--- src/rtl/ccd_pixel_framer.sv ---
// rtl/ccd_pixel_framer.sv - AD9826 pixel/line/frame capture into a tagged entry fifo, serialised to a byte stream.
module ccd_pixel_framer #(
    parameter int         ADDR_W    = 6,
    parameter logic [7:0] LINE_HDR  = 8'hC1,
    parameter logic [7:0] FRAME_HDR = 8'hCF
) (
    input  logic        clk,
    input  logic        rst_n,
    input  logic [7:0]  ad_data,
    input  logic        ad_hi_stb,
    input  logic        ad_lo_stb,
    input  logic        line_start,
    input  logic        frame_end,
    input  logic        clear,
    input  logic        tx_wfull,
    output logic [7:0]  tx_wdata,
    output logic        tx_winc,
    output logic        busy,
    output logic        overflow,
    output logic        sync_err,
    output logic [15:0] drop_count
);
    localparam int DEPTH = 1 << ADDR_W;
    localparam logic [ADDR_W:0] DEPTH_C   = (ADDR_W+1)'(DEPTH);
    localparam logic [ADDR_W:0] PIX_LIMIT = (ADDR_W+1)'(DEPTH - 1);

    typedef enum logic [1:0] {S_IDLE, S_HDR, S_B1, S_B0} state_t;

    logic [17:0]       mem [DEPTH];
    logic [ADDR_W-1:0] wr_ptr, rd_ptr;
    logic [ADDR_W:0]   count, eff_count;
    logic [17:0]       head, push_entry;
    logic              empty, pop, push, push_req, push_marker, room, drop, proto_err;
    logic [7:0]        msb;
    logic              hi_pend;
    logic [15:0]       line_cnt;
    state_t            state, state_nx;
    logic [15:0]       cur, cur_nx;
    logic [7:0]        wdata_nx;

    assign head    = mem[rd_ptr];
    assign empty   = (count == '0);
    assign tx_winc = (state != S_IDLE) && !tx_wfull;
    assign busy    = !empty || (state != S_IDLE);
    // The serialiser only pulls a new entry when it can start emitting it at once.
    assign pop     = !empty && !tx_wfull && ((state == S_IDLE) || (state == S_B0));

    always_comb begin
        push_req    = 1'b0;
        push_marker = 1'b0;
        push_entry  = '0;
        proto_err   = 1'b0;
        if (frame_end) begin
            push_req    = 1'b1;
            push_marker = 1'b1;
            push_entry  = {2'b10, line_cnt};
            proto_err   = line_start | ad_lo_stb | hi_pend;
        end else if (line_start) begin
            push_req    = 1'b1;
            push_marker = 1'b1;
            push_entry  = {2'b01, line_cnt};
            proto_err   = ad_lo_stb;
        end else if (ad_lo_stb) begin
            if (hi_pend) begin
                push_req   = 1'b1;
                push_entry = {2'b00, msb, ad_data};
            end else begin
                proto_err = 1'b1;
            end
        end
        if (ad_hi_stb && hi_pend)
            proto_err = 1'b1;
    end

    // Room is judged after this cycle's pop; the last slot is kept for markers.
    assign eff_count = count - (ADDR_W+1)'(pop);
    assign room      = push_marker ? (eff_count < DEPTH_C) : (eff_count < PIX_LIMIT);
    assign push      = push_req && room;
    assign drop      = push_req && !room;

    always_comb begin
        state_nx = state;
        cur_nx   = cur;
        wdata_nx = tx_wdata;
        case (state)
            S_HDR: if (tx_winc) begin
                state_nx = S_B1;
                wdata_nx = cur[15:8];
            end
            S_B1: if (tx_winc) begin
                state_nx = S_B0;
                wdata_nx = cur[7:0];
            end
            S_B0: if (tx_winc && !pop)
                state_nx = S_IDLE;
            default: ;
        endcase
        if (pop) begin
            cur_nx = head[15:0];
            if (head[17:16] != 2'b00) begin
                state_nx = S_HDR;
                wdata_nx = head[17] ? FRAME_HDR : LINE_HDR;
            end else begin
                state_nx = S_B1;
                wdata_nx = head[15:8];
            end
        end
    end

    always_ff @(posedge clk) begin
        if (push)
            mem[wr_ptr] <= push_entry;
    end

    always_ff @(posedge clk or negedge rst_n) begin
        if (!rst_n) begin
            wr_ptr     <= '0;
            rd_ptr     <= '0;
            count      <= '0;
            state      <= S_IDLE;
            cur        <= '0;
            tx_wdata   <= '0;
            msb        <= '0;
            hi_pend    <= 1'b0;
            line_cnt   <= '0;
            overflow   <= 1'b0;
            sync_err   <= 1'b0;
            drop_count <= '0;
        end else if (clear) begin
            wr_ptr   <= '0;
            rd_ptr   <= '0;
            count    <= '0;
            state    <= S_IDLE;
            cur      <= '0;
            tx_wdata <= '0;
            hi_pend  <= 1'b0;
            line_cnt <= '0;
        end else begin
            state    <= state_nx;
            cur      <= cur_nx;
            tx_wdata <= wdata_nx;
            if (push)
                wr_ptr <= wr_ptr + 1'b1;
            if (pop)
                rd_ptr <= rd_ptr + 1'b1;
            count <= count + (ADDR_W+1)'(push) - (ADDR_W+1)'(pop);

            if (ad_hi_stb)
                msb <= ad_data;
            if (frame_end)
                hi_pend <= 1'b0;
            else if (ad_hi_stb)
                hi_pend <= 1'b1;
            else if (ad_lo_stb)
                hi_pend <= 1'b0;

            if (frame_end)
                line_cnt <= '0;
            else if (line_start)
                line_cnt <= line_cnt + 1'b1;

            if (proto_err)
                sync_err <= 1'b1;
            if (drop) begin
                overflow <= 1'b1;
                if (drop_count != 16'hFFFF)
                    drop_count <= drop_count + 1'b1;
            end
        end
    end
endmodule

--- config.mk ---
export PLATFORM = asap7
export DESIGN_NAME = ccd_pixel_framer
export DESIGN_NICKNAME = d
export VERILOG_FILES = /design/src/rtl/ccd_pixel_framer.sv
export SDC_FILE = /design/constraint.sdc
export NUM_CORES = 1
export LEC_CHECK = 0
export ABC_AREA = 0
export BUFFER_PORTS_ARGS = -buffer_cell BUFx4_ASAP7_75t_R
export CAP_MARGIN = 20
export CORE_MARGIN = 1.5
export CORE_UTILIZATION = 55
export CORNER = BC
export DETAILED_ROUTE_END_ITERATION = 10
export PLACE_DENSITY = 0.73
export SETUP_SLACK_MARGIN = 2.0
export SLEW_MARGIN = 20
export SYNTH_ARGS = -nofsm -noshare
export SYNTH_HDL_FRONTEND = slang
export SYNTH_SLANG_ARGS = --single-unit
export TNS_END_PERCENT = 50
--- constraint.sdc ---
# times in ps, capacitances in fF
create_clock -name clk -period 826 [get_ports clk]
set_input_delay 82.6 -clock clk [delete_from_list [all_inputs] [get_ports clk]]
set_output_delay 82.6 -clock clk [all_outputs]
set_load 2 [all_outputs]
* After elaboration in Yosys (flattened, before gate mapping)
Memory sizes are Yosys's and may differ from the RTL's.
Cells that the tools add are included.
** Cells by class
- $add $sub $neg :: 7
- Order comparisons :: 2
- Equal/unequal tests :: 7
- Multiplexer cells :: 46
- Bitwise operators :: 3
- Reduce and logical (&&, ||, !) cells :: 29
** Operator list (count)
- $mux W16 :: 7
- $mux W8 :: 5
- $add A16 B1 Y16 const B :: 2
- $mux W6 :: 4
- $mux W1 :: 18
- $mux W18 :: 1
- $mux W17 :: 1
- $ne A16 B16 Y1 const B :: 1
- $pmux W8 S2 :: 1
- $sub A7 B1 Y7 :: 2
- $add A6 B1 Y6 const B :: 2
- $mux W2 :: 6
- $ne A4 B4 Y1 const B :: 2
- $reduce_bool A2 Y1 :: 4
- $reduce_bool A4 Y1 :: 2
- $add A7 B1 Y7 :: 1
- $logic_and A1 B1 Y1 :: 7
- $logic_not A7 Y1 :: 1
- $lt A7 B6 Y1 const B :: 1
- $lt A7 B7 Y1 const B :: 1
- $mux W7 :: 1
- $pmux W2 S3 :: 1
- $reduce_and A2 Y1 :: 3
- $reduce_and A3 Y1 :: 2
- other kinds (12) :: 18
** Word-level totals
- Register bits after elaboration :: 88
- RAM bits :: 1152
- Memories :: 1
** Memories
- mem :: words 64, bits a word 18, read ports 1, clocked after memory_dff 0, wr ports 1, RTL line 29 : logic [17:0] mem [DEPTH];

* Longest topological paths before layout
Gate-level depths: netlist of run 1.
- Depth in word-level cells :: 11
- Mapped depth :: 13

* Worst setup path before layout of run 1
OpenSTA, ideal clock, no wires.
- Kind :: input-to-reg
- From :: input frame_end
- To :: register count[4]
- Data arrival time :: 348.6 ps
- Required time :: 811.4 ps
- Setup slack :: 462.8 ps
- Stages :: 13
- Path buffers :: 1
- Cells stage by stage :: BUFx2 OR2x2 AND5x2 AOI211x1 NOR2x1 XNOR2x2 OR2x2 FAx1 INVx1 AND4x1 AO21x1 XNOR2x2 AND2x2
** On the way
- Cells in the longest elaborated chain, start to end :: 6
** RTL lines
- from (decl) :: RTL line 13 : input logic frame_end,
- $mux W1 :: RTL line 53 : if (frame_end) begin
- $mux W1 :: RTL line 77 : assign room = push_marker ? (eff_count < DEPTH_C) : (eff_count < PIX_LIMIT);
- $logic_and A1 B1 Y1 (*) :: RTL line 78 : assign push = push_req && room;
- $add A7 B1 Y7 (*) :: RTL line 146 : count <= count + (ADDR_W+1)'(push) - (ADDR_W+1)'(pop);
- $sub A7 B1 Y7 (*) :: RTL line 146
- $mux W7 (*) :: RTL line 129 : end else if (clear) begin
- to (signal assigned) :: RTL line 146
- to (decl) :: RTL line 31 : logic [ADDR_W:0] count, eff_count;
Every way passes the cells marked *; elsewhere a longest branch is shown, timed or not.
A chain may end at the register's enable or synchronous reset.

* Worst setup path in the final report of run 1
- From :: register rd_ptr[0]
- To :: register tx_wdata[6]
** On the way
- Cells in the longest elaborated chain, start to end :: 5
** RTL lines
- from (decl) :: RTL line 30 : logic [ADDR_W-1:0] wr_ptr, rd_ptr;
- from (signal assigned) :: RTL line 145 : rd_ptr <= rd_ptr + 1'b1;
- $mem_v2 Z64 W18 (*)
- $reduce_bool A2 Y1 :: RTL line 100 : if (head[17:16] != 2'b00) begin
- $mux W8 (*) :: RTL line 100
- $mux W8 (*) :: RTL line 98 : if (pop) begin
- $mux W8 (*) :: RTL line 129
- to (signal assigned) :: RTL line 141 : tx_wdata <= wdata_nx;
- to (decl) :: RTL line 16 : output logic [7:0] tx_wdata,
Marked as above.

==> results of run 1 <==
-- layout make-up --
type / count / area share
Timing Repair Buffer: 134 / 0.01828
Inverter: 425 / 0.02147
Clock inverter: 10 / 0.001190
Sequential cell: 1240 / 0.4245
Tap cell: 363 / 0.01217
Tie cell: 88 / 0.004424
Multi-Input combinational cell: 4369 / 0.4868
Clock buffer: 106 / 0.03122
-- through the flow --
stage	util	instance area, µm²	hold slack (ps)	power [W]
floorplan	-	863.6	36.63	0.004379
global placement	0.5418	837.4	38.17	0.004529
detailed placement	0.5433	839.6	38.83	0.004540
CTS	0.5615	867.8	12.16	0.006209
global route	0.5629	870.0	13.63	0.006366
finish	0.5629	870.0	12.43	0.006235
-- worst max-delay path, cell delays in order (launching register included) --
cell and delay (ps):
DFFASRHQNx1 125, INVx3 94, BUFx6f 49, OA211x2 77, AO21x1 21, AO21x1 20, OR3x1 22, AO32x1 45
OR4x1 35, AO32x1 21
-- cell families (layout without fill, tap and decap cells) --
logic type,after synthesis,count (layout),synth area share
compound gates,2138,2138,0.2612
xor+xnor,27,27,0.005037
fa+ha+maj,1,1,0.0002374
buf+inv,1066,675,0.07806
flops,1240,1240,0.4295
other cells,1,88,0.00005087
simple gates,2203,2203,0.2259
-- per-layer routing --
metal,track usage,part of all wire
M2,0.3041,0.38
M3,0.2475,0.48
M4,0.02953,0.12
M5,0.01693,0.020
M6,0,0
M7,0,0
-- worst paths after layout --
kind / start / to / slack (ps) / cells past startpoint
hold / removal: rst_n / drop_count[13]$_DFFE_PN0P_ / 12 / 1
setup / recovery: rd_ptr[0]$_DFFE_PN0P_ / tx_wdata[6]$_DFFE_PN0P_ / 214 / 9
hold reg to reg: cur[6]$_DFFE_PN0P_ / cur[6]$_DFFE_PN0P_ / 39 / 1
setup reg to reg: rd_ptr[0]$_DFFE_PN0P_ / tx_wdata[6]$_DFFE_PN0P_ / 214 / 9
max in group asynchronous: rst_n / cur[6]$_DFFE_PN0P_ / 722 / 1
min in group clk: ad_data[3] / msb[3]$_DFFE_PN0P_ / 22 / 2
-- state kept, by name, summed over array words and instances (netlist names) --
register / flops
drop_count: 16
rd_ptr: 6
mem: 1152
msb: 8
tx_wdata: 8
state: 2
wr_ptr: 6
overflow: 1
hi_pend: 1
count: 7
sync_err: 1
cur: 16
line_cnt: 16
-- cells in the final DEF, fill, tap and decap left out, types with 14 or more instances in the layout --
master          n
NAND2x1      1440
OA21x2       1181
DFFHQNx1     1152
INVx1         421
OA211x2       385
AO21x1        384
OR3x1         260
AND2x2        249
AND3x1        113
DFFASRHQNx1    88
TIEHIx1        88
AO22x1         62
BUFx16f        61
OR2x2          55
BUFx3          53
BUFx4          43
NOR2x1         35
OR4x1          31
AO221x1        25
BUFx6f         24
XNOR2x2        22
OAI21x1        18
AO32x1         16
AOI21x1        15
BUFx12         15
AOI22x1        14
-- power groups by stage --
stage,Combinational [W],Sequential [W],Clock [W]
2_1_floorplan,0.00166,0.00272,0
3_3_place_gp,0.00178,0.00275,0
3_5_place_dp,0.00179,0.00275,0
4_1_cts,0.00180,0.00267,0.00174
5_1_grt,0.00189,0.00268,0.00180
6_report,0.00183,0.00267,0.00174
==> flow_summary.yaml, run 1 <==
clock_tree:
  cts_max_level: 3
  cts_root_buf: "BUFx8"
  clock_path_buffers: 3
  clk_latency_ps: 85
  clk_pin_slew_ps: 15
  postCtsHoldBufs: 0
  cts_tree: "built"
  cts_setup_buffers: 0
  cts.sinks: 1240
  numCtsBuffers: 66
  cts_resized: 0
timing:
  finalCriticalPeriod_ps: 611.7
  slew_headroom: 0.1644
  maxSlewViolCount: 0
  setup_slack_ps: 214.3
  rsz0062_at_grt: "no"
  fin_crit_sh: 0.7405
  worstMarginPinSlew_ps: 267.4
  hold_violations: 0
  fin_skew_ps: 11.63
  timing.setup.tns_ps: 0
  setup_viol: 0
  fmax_ghz: 1.635
run:
  maxCapViolCount: 0
run_status:
  status: "complete, no violations"
routing:
  routedLengthm2_um: 7326
  drt-total-wl_um: 19150
  routed_via_density: 8.554
  detail_route.first_pass.iterations: 4
  detail_route.wl_per_cell_um: 2.843
  routed-wl-m4_um: 2298
  wl_m3_um: 9147
  num_vias: 57609
  drc: 0
  ant_nets: 0
  drt_iter0_markers: 1235
logic_synthesis:
  synth_cell_type_count: 42
  synth.most_common_cell: "NAND2x1"
  syn_area_per_cell_um2: 0.1288
  yosysTopAreaCellShare: 0.3907
  netlist_instances: 6676
  yosys_warnings: 1
  synth_area_leaders: "DFFHQNx1 39%, NAND2x1 15%, OA21x2 14%"
  synth_commonest_cells: "1,440 x NAND2x1, 1,181 x OA21x2, 1,152 x DFFHQNx1"
  async_reset_ff_frac: 0.07097
  synth_seq_cells: 1240
  netlist_area_um2: 859.8
  synth_flop_cell: "DFFHQNx1"
  synth_area_leader_cell: "DFFHQNx1"
  ys_seq_area_frac: 0.4295
finish:
  area_growth_pct: 1.185
  multi_input_area_um2: 423.5
  diodes: 0
  drive_gt1_frac: 0.3417
  fin_nets: 6341
  fillerInstances: 7704
  seq_area_um2: 369.3
  instances_no_fill: 6735
place:
  routabilityCongestion: 0.5950
  dp_slack_ps: 282.7
  hpwl_um: 11300
  port_buffers: 43
  dp.cells: 6610
die:
  die_x_um: 42.54
  start_util: 0.5563
  die_y_um: 42.54
  pin_count: 44
  core-area_mm2: 0.001545
  core.rowCount: 145
  die_area_mm2: 0.001809
setup_path:
  end_kind: "flop"
  start_kind: "flop"
  crit_fanout: 96
  crit_type: "flop to flop"
  worst_ep_arrival_time_ps: 682
  cp.required_ps: 896
grt:
  grt_usage: 0.1228
  grt_pass1_vias: 49146
  overflow: 0
  grt_max_degree: 146
  grt_pass1_wl_um: 28340
power:
  leakagePower_nw: 636.4
  pwr-share-seq: 0.428
  peakVddDrop_v: 0.003557
  p_int_w: 0.004341
  p_comb_frac: 0.293
  power_density_mw_per_mm2: 7167
  switchingPower_w: 0.001893
  swShare: 0.3036
  power.clock.fraction: 0.278
min_path:
  hp-class: "input port to async pin"
No activity file was read; power rests on OpenSTA's default activity.
==> inputs of run 2 (changes only) <==
Settings changed: PLACE_DENSITY 0.73 to 0.76.
Clock period 826 ps to 500 ps, I/O delays scaled along.
==> run 2 against run 1 <==
Net effect:
- utilization increased by 0.10 points
- combinational power is 67% higher
- worst setup slack got worse by 140 ps
- fmax increased by 43%
- hold slack gained 0.059 ps
- first-iteration DRC count increased by 11%
- register-to-register slack got worse by 140 ps
- non-clock buffer count rose by 78
- wire length is 1.8% higher
==> flow_summary.yaml, run 2 (synthesized netlist as in run 1, its figures left out) <==
routing:
  detail_route.first_pass.iterations: 4
  drc: 0
  ant_nets: 0
  num_vias: 58508
  drt_iter0_markers: 1368
  detail_route.wl_per_cell_um: 2.863
  drt-total-wl_um: 19490
  routed_via_density: 8.595
timing:
  rsz0062_at_grt: "no"
  finalCriticalPeriod_ps: 428.7
  setup_viol: 0
  fmax_ghz: 2.333
  maxSlewViolCount: 0
  fin_skew_ps: 10.92
  slew_headroom: 0.2513
  timing.setup.tns_ps: 0
  setup_slack_ps: 71.30
  hold_violations: 0
  worstMarginPinSlew_ps: 239.6
  fin_crit_sh: 0.8574
power:
  p_int_w: 0.007014
  pwr-share-seq: 0.435
  p_total_w: 0.01013
  switchingPower_w: 0.003119
  swShare: 0.3078
  p_comb_frac: 0.301
  peakVddDrop_v: 0.005748
  power.clock.fraction: 0.265
  leakagePower_nw: 634.7
  power_density_mw_per_mm2: 11630
grt:
  grt_pass1_vias: 50166
  grt_pass1_wl_um: 28890
  overflow: 0
  grt_max_degree: 81
  grt_usage: 0.1248
finish:
  multi_input_area_um2: 423.4
  utilization: 0.5640
  fillerInstances: 7652
  layout_commonest_cell: "NAND2x1"
  drive_gt1_frac: 0.3484
  diodes: 0
  largest_reg_flops: 1152
  regMostFlops: "mem"
  fin_nets: 6413
  area_growth_pct: 1.374
  layout_common_cells: "1,440 x NAND2x1, 1,181 x OA21x2, 1,152 x DFFHQNx1, 424 x INVx1, 385 x OA211x2"
  seq_area_um2: 369.3
die:
  die_x_um: 42.54
  pin_count: 44
  die_area_mm2: 0.001809
  core-area_mm2: 0.001545
  die_y_um: 42.54
  start_util: 0.5563
  core.rowCount: 145
setup_path:
  worst_ep_arrival_time_ps: 499
  crit_fanout: 61
  start_kind: "flop"
  crit_type: "flop to flop"
  cp.required_ps: 571
  end_kind: "flop"
run:
  maxCapViolCount: 0
clock_tree:
  clk_latency_ps: 91
  cts_max_level: 2
  cts_root_buf: "BUFx8"
  numCtsBuffers: 60
  cts_tree: "built"
  cts.sinks: 1240
  clock_path_buffers: 3
  clk_pin_slew_ps: 15
place:
  dp_slack_ps: 96.88
  port_buffers: 43
  routabilityCongestion: 0.6053
  hpwl_um: 11540
min_path:
  hp-class: "input port to flop"
run_status:
  status: "complete, no violations"
==> run 2: changes by cell type in the layout (fill, tap and decap cells not counted), sizes merged <==
cell	previous run	this run
INV	435	437
BUF	240	310
==> run 2: layer usage <==
| metal | track usage | vias up | routed length, µm |
|---|---|---|---|
| M1 | - | 21572 | - |
| M2 | 0.3003 | 32950 | 7219 |
| M3 | 0.2576 | 3723 | 9514 |
| M4 | 0.03214 | 259 | 2400 |
| M5 | 0.01580 | 2 | 348 |
| M6 | 0 | 2 | 0 |
| M7 | 0.0004271 | - | 7 |
==> run 2: final timing paths <==
check                                           start                         end  slack [ps]  cells after the start
worst max-delay path            rd_ptr[0]$_DFFE_PN0P_     tx_wdata[7]$_DFFE_PN0P_          71                      9
worst min-delay path                       line_start     line_cnt[0]$_DFFE_PN0P_          12                      4
worst max register to register  rd_ptr[0]$_DFFE_PN0P_     tx_wdata[7]$_DFFE_PN0P_          71                      9
worst min register to register    cur[11]$_DFFE_PN0P_         cur[11]$_DFFE_PN0P_          39                      1
max in group asynchronous                       rst_n     line_cnt[8]$_DFFE_PN0P_         421                      5
min in group asynchronous                       rst_n  drop_count[15]$_DFFE_PN0P_          16                      4
==> run 2: area by class of cell <==
| type | instances | share of cell area |
|---|---|---|
| Sequential cell | 1240 | 0.4237 |
| Clock buffer | 98 | 0.02777 |
| Inverter | 425 | 0.02143 |
| Timing Repair Buffer | 212 | 0.02352 |
| Clock inverter | 12 | 0.001188 |
| Tie cell | 88 | 0.004416 |
| Multi-Input combinational cell | 4369 | 0.4858 |
| Tap cell | 363 | 0.01214 |
==> run 2: critical path: stages, from the launching register on <==
cell and delay (ps):
DFFASRHQNx1 89, INVx3 56, BUFx6f 39, AO21x1 35, AOI22x1 12, AND3x1 29, OA21x2 20, AO32x1 45
OR2x2 26, AO21x1 13
==> run 2: power groups by stage <==
stage | Clock, W | Sequential, W | Combinational [W]
CTS | 0.00268 | 0.00441 | 0.00302
global placement | 0 | 0.00453 | 0.00298
finish | 0.00268 | 0.00440 | 0.00305
detailed placement | 0 | 0.00454 | 0.00300
global route | 0.00278 | 0.00441 | 0.00314
floorplan | 0 | 0.00449 | 0.00274
==> run 2: per-stage QoR <==
step / cell area (µm²) / instances / hold WS, ps
2_1_floorplan: 863.6 / 6763 / 33.10
3_3_place_gp: 843.6 / 6660 / 37.73
3_5_place_dp: 843.6 / 6660 / 38.29
4_1_cts: 871.6 / 6807 / 1.515
5_1_grt: 871.6 / 6807 / 6.067
6_report: 871.6 / 6807 / 12.49
==> run 2: repair_timing <==
action | in CTS | in global routing
hold buffers | 37 | 0
gates resized for setup | 0 | 0
hold endpoints to repair | 67 | 0
setup buffers | 0 | 0
